[config.mk]
export PLATFORM = asap7
export DESIGN_NAME = tdc_multichannel
export DESIGN_NICKNAME = d
export VERILOG_FILES = /design/src/rtl/tdc_multichannel.sv
export SDC_FILE = /design/constraint.sdc
export NUM_CORES = 1
export LEC_CHECK = 0
export ABC_CLOCK_PERIOD_IN_PS = 430
export BUFFER_PORTS_ARGS = -buffer_cell BUFx2_ASAP7_75t_R
export CORE_AREA = 1 1 13.9 10.9
export CORNER = TC
export CTS_CLUSTER_SIZE = 8
export DETAILED_ROUTE_END_ITERATION = 8
export DIE_AREA = 0 0 14.9 11.9
export GPL_TIMING_DRIVEN = 0
export PLACE_DENSITY = 0.65
export SLEW_MARGIN = 20
export SYNTH_ARGS = -nofsm -noshare
export SYNTH_HDL_FRONTEND = slang
export SYNTH_SLANG_ARGS = --single-unit
[constraint.sdc]
# times in ps, capacitances in fF
create_clock -name clk -period 430 [get_ports clk]
set_input_delay 86 -clock clk [delete_from_list [all_inputs] [get_ports clk]]
set_output_delay 86 -clock clk [all_outputs]
set_load 3 [all_outputs]
[src/rtl/tdc_multichannel.sv]
// Multichannel time-to-digital converter. Each stop input is synchronized,
// debounced and edge-detected, then the first qualifying edge latches the shared run counter.
module tdc_multichannel #(
    parameter int CH          = 4,
    parameter int W           = 8,
    parameter int SYNC_STAGES = 3,
    parameter int DEB_LEN     = 3
) (
    input  logic            clk,
    input  logic            rst,
    input  logic            start,
    input  logic            edge_sel,
    input  logic [CH-1:0]   ch_in,
    input  logic            ack,
    output logic            ready,
    output logic            running,
    output logic            valid,
    output logic [CH-1:0]   hit,
    output logic            overflow,
    output logic [CH*W-1:0] count_out
);
    localparam logic [W-1:0]   CNT_MAX   = {W{1'b1}};
    localparam int             DW        = (DEB_LEN > 1) ? $clog2(DEB_LEN) : 1;
    localparam logic [DW-1:0]  DEB_LAST  = DW'(DEB_LEN - 1);
    localparam int             WUW       = $clog2(SYNC_STAGES + 2);
    localparam logic [WUW-1:0] WARM_DONE = WUW'(SYNC_STAGES + 1);

    typedef enum logic [1:0] {
        S_IDLE = 2'd0,
        S_RUN  = 2'd1,
        S_DONE = 2'd2
    } state_t;

    logic [SYNC_STAGES-1:0][CH-1:0] sync_r;
    logic [CH-1:0]                  sync_out_s;
    logic [WUW-1:0]                 warm_r;
    logic                           primed_s;
    logic [CH-1:0][DW-1:0]          deb_cnt_r;
    logic [CH-1:0]                  deb_r;
    logic [CH-1:0]                  deb_prev_r;
    logic [CH-1:0]                  det_s;

    state_t                         state_r;
    logic [W-1:0]                   cnt_r;
    logic [CH-1:0]                  hit_r;
    logic [CH-1:0][W-1:0]           cap_r;
    logic                           ovf_r;
    logic                           edge_sel_r;
    logic                           ready_r;
    logic                           running_r;
    logic                           valid_r;

    logic [CH-1:0]                  hit_next_s;
    logic [CH-1:0][W-1:0]           cap_next_s;
    logic                           all_hit_s;
    logic                           sat_s;

    assign sync_out_s = sync_r[SYNC_STAGES-1];
    assign primed_s   = (warm_r == WARM_DONE);

    // Synchronizer shift chain, one lane per channel
    always_ff @(posedge clk or posedge rst) begin
        if (rst) begin
            sync_r <= '0;
        end else begin
            sync_r[0] <= ch_in;
            for (int s = 1; s < SYNC_STAGES; s++) begin
                sync_r[s] <= sync_r[s-1];
            end
        end
    end

    // Post-reset warm-up: wait until the synchronizer holds real input samples
    always_ff @(posedge clk or posedge rst) begin
        if (rst) begin
            warm_r <= '0;
        end else if (warm_r != WARM_DONE) begin
            warm_r <= warm_r + WUW'(1);
        end else begin
            warm_r <= warm_r;
        end
    end

    // Debounce and edge history; seeded straight from the synchronizer during warm-up
    // so a level already present at reset release never looks like an edge
    always_ff @(posedge clk or posedge rst) begin
        if (rst) begin
            deb_r      <= '0;
            deb_prev_r <= '0;
            deb_cnt_r  <= '0;
        end else if (!primed_s) begin
            deb_r      <= sync_out_s;
            deb_prev_r <= sync_out_s;
            deb_cnt_r  <= '0;
        end else begin
            deb_prev_r <= deb_r;
            for (int i = 0; i < CH; i++) begin
                if (sync_out_s[i] == deb_r[i]) begin
                    deb_cnt_r[i] <= '0;
                end else if (deb_cnt_r[i] == DEB_LAST) begin
                    deb_r[i]     <= sync_out_s[i];
                    deb_cnt_r[i] <= '0;
                end else begin
                    deb_cnt_r[i] <= deb_cnt_r[i] + DW'(1);
                end
            end
        end
    end

    // One-cycle detect pulse on the debounced edge of the latched polarity
    always_comb begin
        det_s = '0;
        if (primed_s) begin
            if (edge_sel_r) begin
                det_s = deb_prev_r & ~deb_r;
            end else begin
                det_s = deb_r & ~deb_prev_r;
            end
        end else begin
            det_s = '0;
        end
    end

    // Capture next-state: first edge wins, unhit channels pinned to full scale on saturation
    always_comb begin
        hit_next_s = hit_r;
        cap_next_s = cap_r;
        for (int i = 0; i < CH; i++) begin
            if (det_s[i] && !hit_r[i]) begin
                hit_next_s[i] = 1'b1;
                cap_next_s[i] = cnt_r;
            end else begin
                hit_next_s[i] = hit_r[i];
            end
        end
        all_hit_s = &hit_next_s;
        sat_s     = (cnt_r == CNT_MAX);
        for (int i = 0; i < CH; i++) begin
            if (sat_s && !hit_next_s[i]) begin
                cap_next_s[i] = CNT_MAX;
            end else begin
                cap_next_s[i] = cap_next_s[i];
            end
        end
    end

    // Measurement FSM with registered status flags
    always_ff @(posedge clk or posedge rst) begin
        if (rst) begin
            state_r    <= S_IDLE;
            cnt_r      <= '0;
            hit_r      <= '0;
            cap_r      <= '0;
            ovf_r      <= 1'b0;
            edge_sel_r <= 1'b0;
            ready_r    <= 1'b1;
            running_r  <= 1'b0;
            valid_r    <= 1'b0;
        end else begin
            case (state_r)
                S_IDLE: begin
                    if (start) begin
                        cnt_r      <= '0;
                        hit_r      <= '0;
                        cap_r      <= '0;
                        ovf_r      <= 1'b0;
                        edge_sel_r <= edge_sel;
                        state_r    <= S_RUN;
                        ready_r    <= 1'b0;
                        running_r  <= 1'b1;
                    end
                end
                S_RUN: begin
                    hit_r <= hit_next_s;
                    cap_r <= cap_next_s;
                    if (all_hit_s || sat_s) begin
                        ovf_r     <= ~all_hit_s;
                        state_r   <= S_DONE;
                        running_r <= 1'b0;
                        valid_r   <= 1'b1;
                    end else begin
                        cnt_r <= cnt_r + W'(1);
                    end
                end
                S_DONE: begin
                    if (ack) begin
                        state_r <= S_IDLE;
                        valid_r <= 1'b0;
                        ready_r <= 1'b1;
                    end
                end
                default: begin
                    state_r   <= S_IDLE;
                    ready_r   <= 1'b1;
                    running_r <= 1'b0;
                    valid_r   <= 1'b0;
                end
            endcase
        end
    end

    assign ready     = ready_r;
    assign running   = running_r;
    assign valid     = valid_r;
    assign hit       = hit_r;
    assign overflow  = ovf_r;
    assign count_out = cap_r;

endmodule

# --- Word level (Yosys, flattened, before mapping) ---
# Cells that the tools add are included.
classes:
  eq_ne: 29
  reduce_logical: 36
  n_mux: 55
  bitwise_logic: 8
  add_sub_neg: 6
ops:
  columns: ["operator", "n"]
  rows:
  - ["8-bit 2-to-1 mux", 11]
  - ["32-bit one-hot mux with 2 select lines", 1]
  - ["32-bit 2-to-1 mux", 1]
  - ["3-bit AND reduction", 10]
  - ["2-bit 2-to-1 mux", 11]
  - ["4-bit 2-to-1 mux", 5]
  - ["1-bit 2-to-1 mux", 19]
  - ["2-bit inequality test, second input constant", 8]
  - ["8-bit one-hot mux with 2 select lines", 1]
  - ["3-bit inequality test, second input constant", 5]
  - ["2-bit AND reduction", 6]
  - ["2-bit == test, second input constant", 5]
  - ["1-bit one-hot mux with 3 select lines", 3]
  - ["2-bit by 1-bit adder with 2-bit output, second input constant", 4]
  - ["8-bit by 1-bit adder with 8-bit output, second input constant", 1]
  - ["4-bit AND", 2]
  - ["8-bit == test, second input constant", 1]
  - ["1-bit logical AND", 8]
  - ["1-bit logical NOT", 8]
  - ["2-bit by 1-bit inequality test with 1-bit output, second input constant", 4]
  - ["4-bit inverter", 2]
  - ["4-bit one-hot mux with 2 select lines", 1]
  - ["2-bit one-hot mux with 3 select lines", 1]
  - ["1-bit == test", 4]
  - ["other kinds (9)", 12]
word_totals:
  out_inout_bits: 40
  in_bits: 9
  reg_bits: 82
  wordCells: 159

# --- Longest topological paths before layout ---
# Gate-level depths: netlist of the first run.
logic_depth:
  depth_word: 10
  depth_mapped: 10
  ltp_nobuf: 7

# --- Least setup slack after synthesis of the first run ---
# Ideal clock, no wire load.
synth_timing:
  path_type: "register -> register"
  startpoint: "register cnt_r[1]"
  endpoint: "register cap_r, in the netlist count_out[31]"
  path_buffers: 3
  period_less_slack_ps: 351.9
  required_ps: 411.1
  path_stages_with_launch: 11
  arrival_time_ps: 333.0
  slack_ps: 78.1
  setup_time_ps: 18.9
  path_cell_list: "DFFASRHQNx1 > BUFx6f > OR4x1 > OR3x1 > OR3x1 > AND2x4 > AO21x1 > BUFx6f > BUFx12f > NAND2x1 > OA21x2"
synth_between:
  elab_chain_len: 4
  elab_cells_between_ends: 6
  classes_between: "eq/ne (2); mux (2); reduce/logical (2)"
synth_rtl:
  columns: ["item", "line", "text"]
  rows:
  - ["start, declared", "44", "logic [W-1:0] cnt_r;"]
  - ["start signal, assigned", "182", "cnt_r <= cnt_r + W'(1);"]
  - ["8-bit == test (*)", "137", "sat_s = (cnt_r == CNT_MAX);"]
  - ["1-bit logical AND (*)", "139", "if (sat_s && !hit_next_s[i]) begin"]
  - ["3-bit inequality test (no source line) or 8-bit 2-to-1 mux (tied branches)", null, null]
  - ["3-bit AND reduction (no source line) or 32-bit one-hot mux with 2 select lines (tied branches)", null, null]
  - ["end signal, assigned", "175", "cap_r <= cap_next_s;"]
  - ["end, declared", "46", "logic [CH-1:0][W-1:0] cap_r;"]
# Every way passes the cells marked *; elsewhere a longest branch is shown, timed or not.
# A chain may end at the register's enable or synchronous reset.

# --- Final worst setup path of the first run ---
layout_timing:
  startpoint: "register cnt_r[1]"
  endpoint: "register cap_r, in the netlist count_out[15]"
# Same word-level chain as after synthesis.

==> results of run 1 <==
==> cell type report <==
type | count | area, um2
sequential | 82 | 31.08
fill | 659 | 58.48
tie | 82 | 3.587
multi-input combinational | 186 | 18.57
clock buffer | 15 | 1.691
timing repair buffer | 50 | 4.141
buffer | 16 | 2.143
inverter | 69 | 3.047
tap | 72 | 2.100
clock inverter | 1 | 0.07290
==> cell families after synthesis <==
logic type | count (synthesis) | synth area share
XOR/XNOR | 6 | 0.01754
AO/OA/AOI/OAI | 85 | 0.1645
other | 1 | 0.0007972
AND/OR/NAND/NOR | 95 | 0.1565
buffers and inverters | 85 | 0.09407
flip-flops | 82 | 0.5666
==> sequential cells by signal (all words and copies together), names as in the netlist <==
register    cells
edge_sel_r      1
sync_r          8
deb_r           4
warm_r          3
running         1
deb_cnt_r       8
deb_prev_r      4
sync_out_s      4
cnt_r           8
hit             4
count_out      32
state_r         2
ready           1
valid           1
overflow        1
==> power groups by stage <==
stage	sequential, mW	clock (mW)	combinational (mW)
6_report	0.376	0.142	0.551
5_1_grt	0.382	0.152	0.578
4_1_cts	0.376	0.146	0.553
3_5_place_dp	0.382	0	0.551
3_3_place_gp	0.382	0	0.544
2_1_floorplan	0.374	0	0.458
==> path summary, 6_finish.rpt <==
check | from | end | slack (ps) | cells after the start
max | cnt_r[1] | count_out[15] | 53 | 10
min | ch_in[1] | sync_r[1] | 20 | 1
max reg2reg | cnt_r[1] | count_out[15] | 53 | 10
min reg2reg | sync_r[0] | sync_r[4] | 43 | 1
max in group asynchronous | rst | ready | 304 | 3
min in group asynchronous | rst | warm_r[2] | 32 | 2
==> worst register-to-register path, delay by kind of cell, from the launching register on <==
family / cells / stage delay, ps
AOI/OAI and AO/OA: 2 / 49
buffers and inverters: 3 / 72
DFF: 1 / 62
and+or+nand+nor: 5 / 179
==> per-stage QoR <==
stage,area (um2),util,hold WS (ps)
floorplan,58.41,-,46.63
global placement,64.01,0.5124,46.72
detailed placement,64.68,0.5177,46.95
CTS,66.44,0.5319,18.06
global route,66.44,0.5319,14.57
finish,66.44,0.5319,19.56
==> layer usage <==
metal	wire length, um	share of wire
M5	40	0.041
M4	79	0.081
M7	0	0
M6	0	0
M3	433	0.44
M2	425	0.43
==> cells in the final DEF (no fill, tap or decap), types with 2 or more instances in the layout <==
master	Yosys	layout
OR2x2	3	3
OA211x2	2	2
BUFx16f	0	2
BUFx4	0	9
AND2x2	5	5
AND4x1	9	9
OAI21x1	10	10
AO22x1	2	2
XOR2x2	5	5
AO32x1	2	2
AND3x1	8	8
NOR2x1	16	16
BUFx3	3	3
OR3x1	15	15
OA21x2	43	43
BUFx2	5	56
OAI22x1	5	5
NAND2x1	36	36
INVx1	69	68
DFFASRHQNx1	82	82
BUFx12f	3	3
TIEHIx1	1	82
INVx3	0	2
AOI21x1	2	2
BUFx6f	5	5
BUFx8	0	2
AO21x1	17	17
==> results.txt, run 1 <==
- Critical path required time: 476 ps
- The layer flagged by global routing as most heavily used is M2.
- After detailed routing, the average wire length per cell comes to 1.707 um.
- The total count of max-transition violations in the final report was 0.
- On the worst path, the slowest cell contributes a delay of 62 ps.
- By instance count, the leading cell after synthesis is DFFASRHQNx1.
- # Max-Cap Violations: 0
- Crit path DAT: 424 ps
* Fraction of registers with async set/reset: 1.000
- # nets final: 505
* Final setup slack of the worst path: 52.70 ps
- The run finished with clean final reports.
- STA classifies the critical path startpoint as a register.
* Die area: 177.3 um2
- Peak fanout along the critical path: 10
* Slew at the pin closest to its max-slew limit: 111.7 ps
* Kind of end point of the critical path: register
- Clock latency on the worst-skew pair, taken at its later pin, is 64 ps.
- The number of buffers and inverters on the critical path is 3.
- CTS saw 82 sinks.
* Final Cycle Share: 0.8774
* Timing-limited maximum frequency: 2650 MHz
- Number of instances resized during post-cts repair: 0
- Worst path cell trace: BUFx6f, OR4x1, OR3x1, OR3x1, AND2x4, AO21x1, BUFx6f, BUFx12f, NAND2x1, OA21x2
* Remaining max-slew budget at the tightest pin: 0.6509
- Antenna diode instance count: 0
- Internal power comes to 0.6594 mW.
- In this run the power spent charging and discharging nets is 0.4100 mW.
- Of the total power, the share spent switching nets is 0.3834.
- Pin count of the biggest net entering global routing: 34
- Total setup buffers inserted after CTS: 0
- Cells taking the most area after synthesis: DFFASRHQNx1, OA21x2, NAND2x1, INVx1, AO21x1
* Vertical die dimension: 11.90 um
* Top-level port count: 49
- Via-per-instance ratio: 6.213
- The via count of the first global-routing pass came to 3,233.
- Die width: 14.90 um
- TritonCTS built the clock tree.
- The share of total power dissipated in the clock network is 0.133.
* Placed insts: 557
* Type of the tightest min-delay check: in -> reg
* Placed wire-length estimate after detailed placement: 709.7 um
- Each instance of the synthesized netlist takes up on average 0.1550 um2.
- Dividing total power by cell area gives a power density of 16,100 nW/um2.
* Worst supply voltage drop on vdd: 3.430 mV
- In the routed design, unresolved DRC markers number 0.
- Final Total Pwr: 1.069 mW
- The slowest stage of the critical path belongs to the cell DFFASRHQNx1.
* RePlAce Congestion: 0.5716
* Count of routing violations after the opening detailed-route iteration: 47
- Cell area after synthesis: 54.87 um2
- Number of warning messages in the yosys log: 1
* Count of port buffers added during placement: 48
- CTS Root Cell: BUFx4
- Final hold viol count: 0
- Setup violations remaining at the end of the flow were counted as 0.
- Post-synthesis to final-layout area growth: 21.10%
* Proportion of layout cells with a drive suffix above 1: 0.2854
- Bufs on Longest Clock Path: 2
- The share of total power dissipated in sequential elements is 0.352.
- Min cycle time layout: 377.3 ps
- RSZ-0062 raised after global routing: false
- For this run the aggregate overflow at the end of global routing stands at 0.
* Worst slack at placement: 60.15 ps
- Std-Cell Core Area: 124.9 um2
* Kind of critical path: reg -> reg
* Routed wire length: 978 um
- Lkg Pwr: 43.30 nW
* Starting density of the core: 0.4392
- The finished layout holds 573 standard cells, fillers aside.
- Final Skew: 4.778 ps
- Counting every instance in the synthesized netlist gives 354.
- The share of total power dissipated in combinational logic is 0.515.
* Cell type contributing the most total cell area after synthesis: DFFASRHQNx1
- Primary FF master, synth: DFFASRHQNx1
- In this run the core area contains 36 standard-cell rows.
* Number of flip-flops and latches in the synthesized netlist: 82
- The count of nets left with antenna violations once routing finished came out at 0.
- Register area share after synthesis: 0.5666
- Routed vias: 3,560
- Setup total negative slack on the finished layout was measured at 0 ps.
- Yosys cell types: 29
* M3 Track Usage GR: 0.1289
- Deepest level of the CTS H-tree: 3
* M4 global-route usage: 0.02442
* Clock-pin slew on the worst setup and hold paths: 25 ps
- Global Route M2 Usage: 0.1703
- Broken down by cell family, the worst path's largest delay share belongs to simple AND/OR/NAND/NOR gates.
* Commonest cells post-synth: DFFASRHQNx1, INVx1, OA21x2
- In the global route stage, overall resource usage came out at 0.07028.
* Global-route wire length before repair: 1.569 mm
- Number of buffers inserted for hold repair after clock tree synthesis: 0
* Number of buffers inserted during clock tree synthesis: 9
* Top cell type's share of synthesized area: 0.5666
* Number of detailed-route iterations in the first pass: 3
Note: power is estimated with default switching activity, not from simulation.
==> inputs of run 2 (changes only) <==
--- a/config.mk
+++ b/config.mk
@@ -14,6 +14,7 @@
 export DIE_AREA = 0 0 14.9 11.9
 export GPL_TIMING_DRIVEN = 0
 export PLACE_DENSITY = 0.65
+export REMOVE_ABC_BUFFERS = 1
 export SLEW_MARGIN = 20
 export SYNTH_ARGS = -nofsm -noshare
 export SYNTH_HDL_FRONTEND = slang
==> run 2 against run 1 <==
  * Sequential power rose by 3%
  * Cell count shrank 2.8%
  * Final area fell by 3.4%
  * Global-route usage fell by 0.35 points
  * Critical endpoint is now count_out[24]
==> results.txt, run 2 (synthesis gave the netlist of run 1 again) <==
- The total of max-cap violations is 0 (unchanged).
- Total of endpoints with negative setup slack in the final report: 0 (unchanged)
* Hold-critical path depth: 1 (unchanged)
- The cell area after layout was 64.20 um2 (was 66.44 um2).
- CTS Root Cell: BUFx4 (unchanged)
* Routed vias: 3,422 (was 3,560)
- Most frequent cell on the critical path: OR3x1
- RSZ-0062 raised after global routing: false (unchanged).
- The worst reg2reg path depth came to 7 (was 10).
- The headroom to the max-slew limit came to 0.5246 (was 0.6509).
- Number of sinks driven by the clock tree: 82 (unchanged)
- The post-CTS clock slew at the launch and capture registers of the worst setup and hold paths was 28 ps (was 25 ps).
- Std-Cell Core Area: 124.9 um2 (unchanged)
- Proportion of layout cells with a drive suffix above 1: 0.2639 (was 0.2854)
* End-of-flow core utilization: 0.5139 (was 0.5319)
* Worst path cell trace: OR4x1, OR3x1, OR3x1, AND2x4, AO21x1, NAND2x1, OA21x2 (was BUFx6f, OR4x1, OR3x1, OR3x1, AND2x4, AO21x1, BUFx6f, BUFx12f, NAND2x1, OA21x2)
- The detailed placer's ending HPWL came to 647.6 um (was 709.7 um).
* Top-level port count: 49 (unchanged)
* Die width: 14.90 um (unchanged)
* Row cnt: 36 (unchanged)
- The type of element launching the critical path is a register (unchanged).
- Die area: 177.3 um2 (unchanged)
* Type of the tightest min-delay check: in -> reg (unchanged)
- Lkg Pwr: 39.46 nW (was 43.30 nW)
* Number of detailed-route iterations in the first pass: 4 (was 3)
- Vertical die dimension: 11.90 um (unchanged)
* Global-route wire length before repair: 1.501 mm (was 1.569 mm)
* # nets final: 489 (was 505)
* Most used cells in the layout excluding fill and tap cells: DFFASRHQNx1, TIEHIx1, INVx1 (unchanged)
- Via-per-instance ratio: 6.144 (was 6.213)
- Crit path DAT: 458 ps (was 424 ps)
- Result of the run: finished clean (unchanged).
- Final hold viol count: 0 (unchanged)
- Bufs on Longest Clock Path: 2 (unchanged)
- Total setup buffers inserted after CTS: 0 (unchanged)
* Number of buffers inserted during clock tree synthesis: 9 (unchanged)
- The final period demand of the worst path came to 410.7 ps (was 377.3 ps).
- The combined global-route utilization of all metal layers is 0.06673 (was 0.07028).
* PwrDens: 15,590 nW/um2 (was 16,100 nW/um2)
* Count of port buffers added during placement: 48 (unchanged)
- The number of flip-flops in the largest register came to 32 (unchanged).
* CTS tree: done (unchanged)
- Fill count: 634 (was 659)
* Cell Area, Placed: 62.53 um2 (was 64.68 um2)
* Peak fanout along the critical path: 16 (was 10)
- The pin slew with the least headroom to its limit was 152.1 ps (was 111.7 ps).
* Final Cycle Share: 0.9552 (was 0.8774)
* Wire per inst: 1.616 um (was 1.707 um)
- The post-route total power was 1.001 mW (was 1.069 mW).
* Slowest cell on crit path: DFFASRHQNx1 (unchanged)
- The maximum clock frequency was 2435 MHz (was 2650 MHz).
- The number of nets still failing antenna checks after routing was 0 (unchanged).
* Max Transition Viols Final: 0 (unchanged)
- The final setup skew is 4.776 ps (was 4.778 ps).
- Routed wire length: 900 um (was 978 um)
* Pin count of the biggest net entering global routing: 38 (was 34)
* RePlAce Congestion: 0.5279 (was 0.5716)
- The starting utilization of the core area is 0.4392 (unchanged).
- The via count of the first global-routing pass came to 3,116 (was 3,233).
- The number of DRC markers after the initial detailed-route iteration is 91 (was 47).
* Post-synthesis to final-layout area growth: 17.01% (was 21.10%)
- The diode insertion count for antenna repair came to 0 (unchanged).
- Worst supply voltage drop on vdd: 3.326 mV (was 3.430 mV)
* Largest stage delay on the critical path: 88 ps (was 62 ps)
- The post-route DRC violation count came to 0 (unchanged).
* Total congestion overflow: 0 (unchanged)
- Kind of critical path: reg -> reg (unchanged)
- The critical path required time is 477 ps (was 476 ps).
- The count of H-tree levels built during CTS was 3 (unchanged).
- The clock insertion delay at the later pin of the skew report was 65 ps (was 64 ps).
- The type of element capturing the critical path was a register (unchanged).
run 2: metrics by stage:
step	TNS (ps)	hold WS, ps	std cells	worst slack (ps)
3_5_place_dp	0	47.15	541	25.39
5_1_grt	0	10.93	557	5.303
3_3_place_gp	-73.81	46.74	539	-73.81
6_report	0	16.70	557	19.26
2_1_floorplan	0	46.63	419	30.75
4_1_cts	0	15.70	557	22.18
run 2: repair_timing:
item | CTS | global route
gates resized for setup | 0 | 1
hold endpoints to repair | 0 | 0
hold buffers | 0 | 0
endpoints found under the setup margin | 0 | 1
run 2: layout make-up:
| cell class | count | area, um2 | area share |
|---|---|---|---|
| Inverter | 69 | 3.062 | 0.04769 |
| Timing Repair Buffer | 50 | 4.141 | 0.06450 |
| Multi-Input combinational cell | 186 | 18.57 | 0.2893 |
| Clock inverter | 5 | 0.4520 | 0.007041 |
| Clock buffer | 11 | 1.196 | 0.01862 |
| Sequential cell | 82 | 31.08 | 0.4842 |
| Tie cell | 82 | 3.587 | 0.05587 |
| Tap cell | 72 | 2.100 | 0.03270 |
run 2: report_power, final:
part	internal (mW)	leakage, nW	total [mW]	switching [mW]
clock	0.0560	1.99	0.137	0.0810
sequential	0.315	13.9	0.387	0.0717
combinational	0.225	23.6	0.477	0.252
run 2: worst paths after layout:
check	start	end	slack (ps)
max	cnt_r[0]	count_out[24]	19
min	ch_in[2]	sync_r[2]	17
max reg2reg	cnt_r[0]	count_out[24]	19
min reg2reg	sync_r[1]	sync_r[5]	44
max in group asynchronous	rst	ready	322
min in group asynchronous	rst	count_out[8]	24
run 2: critical path, delay by kind of cell, from the launching register on:
| kind | cells | cell delay (ps) |
|---|---|---|
| AOI/OAI and AO/OA | 2 | 93 |
| DFF | 1 | 88 |
| and+or+nand+nor | 5 | 203 |
run 2: layer usage:
metal | track usage | wire length (um)
M5 | 0.02293 | 31
M6 | 0 | 0
M2 | 0.1588 | 384
M3 | 0.1218 | 404
M7 | 0 | 0
M4 | 0.02684 | 80
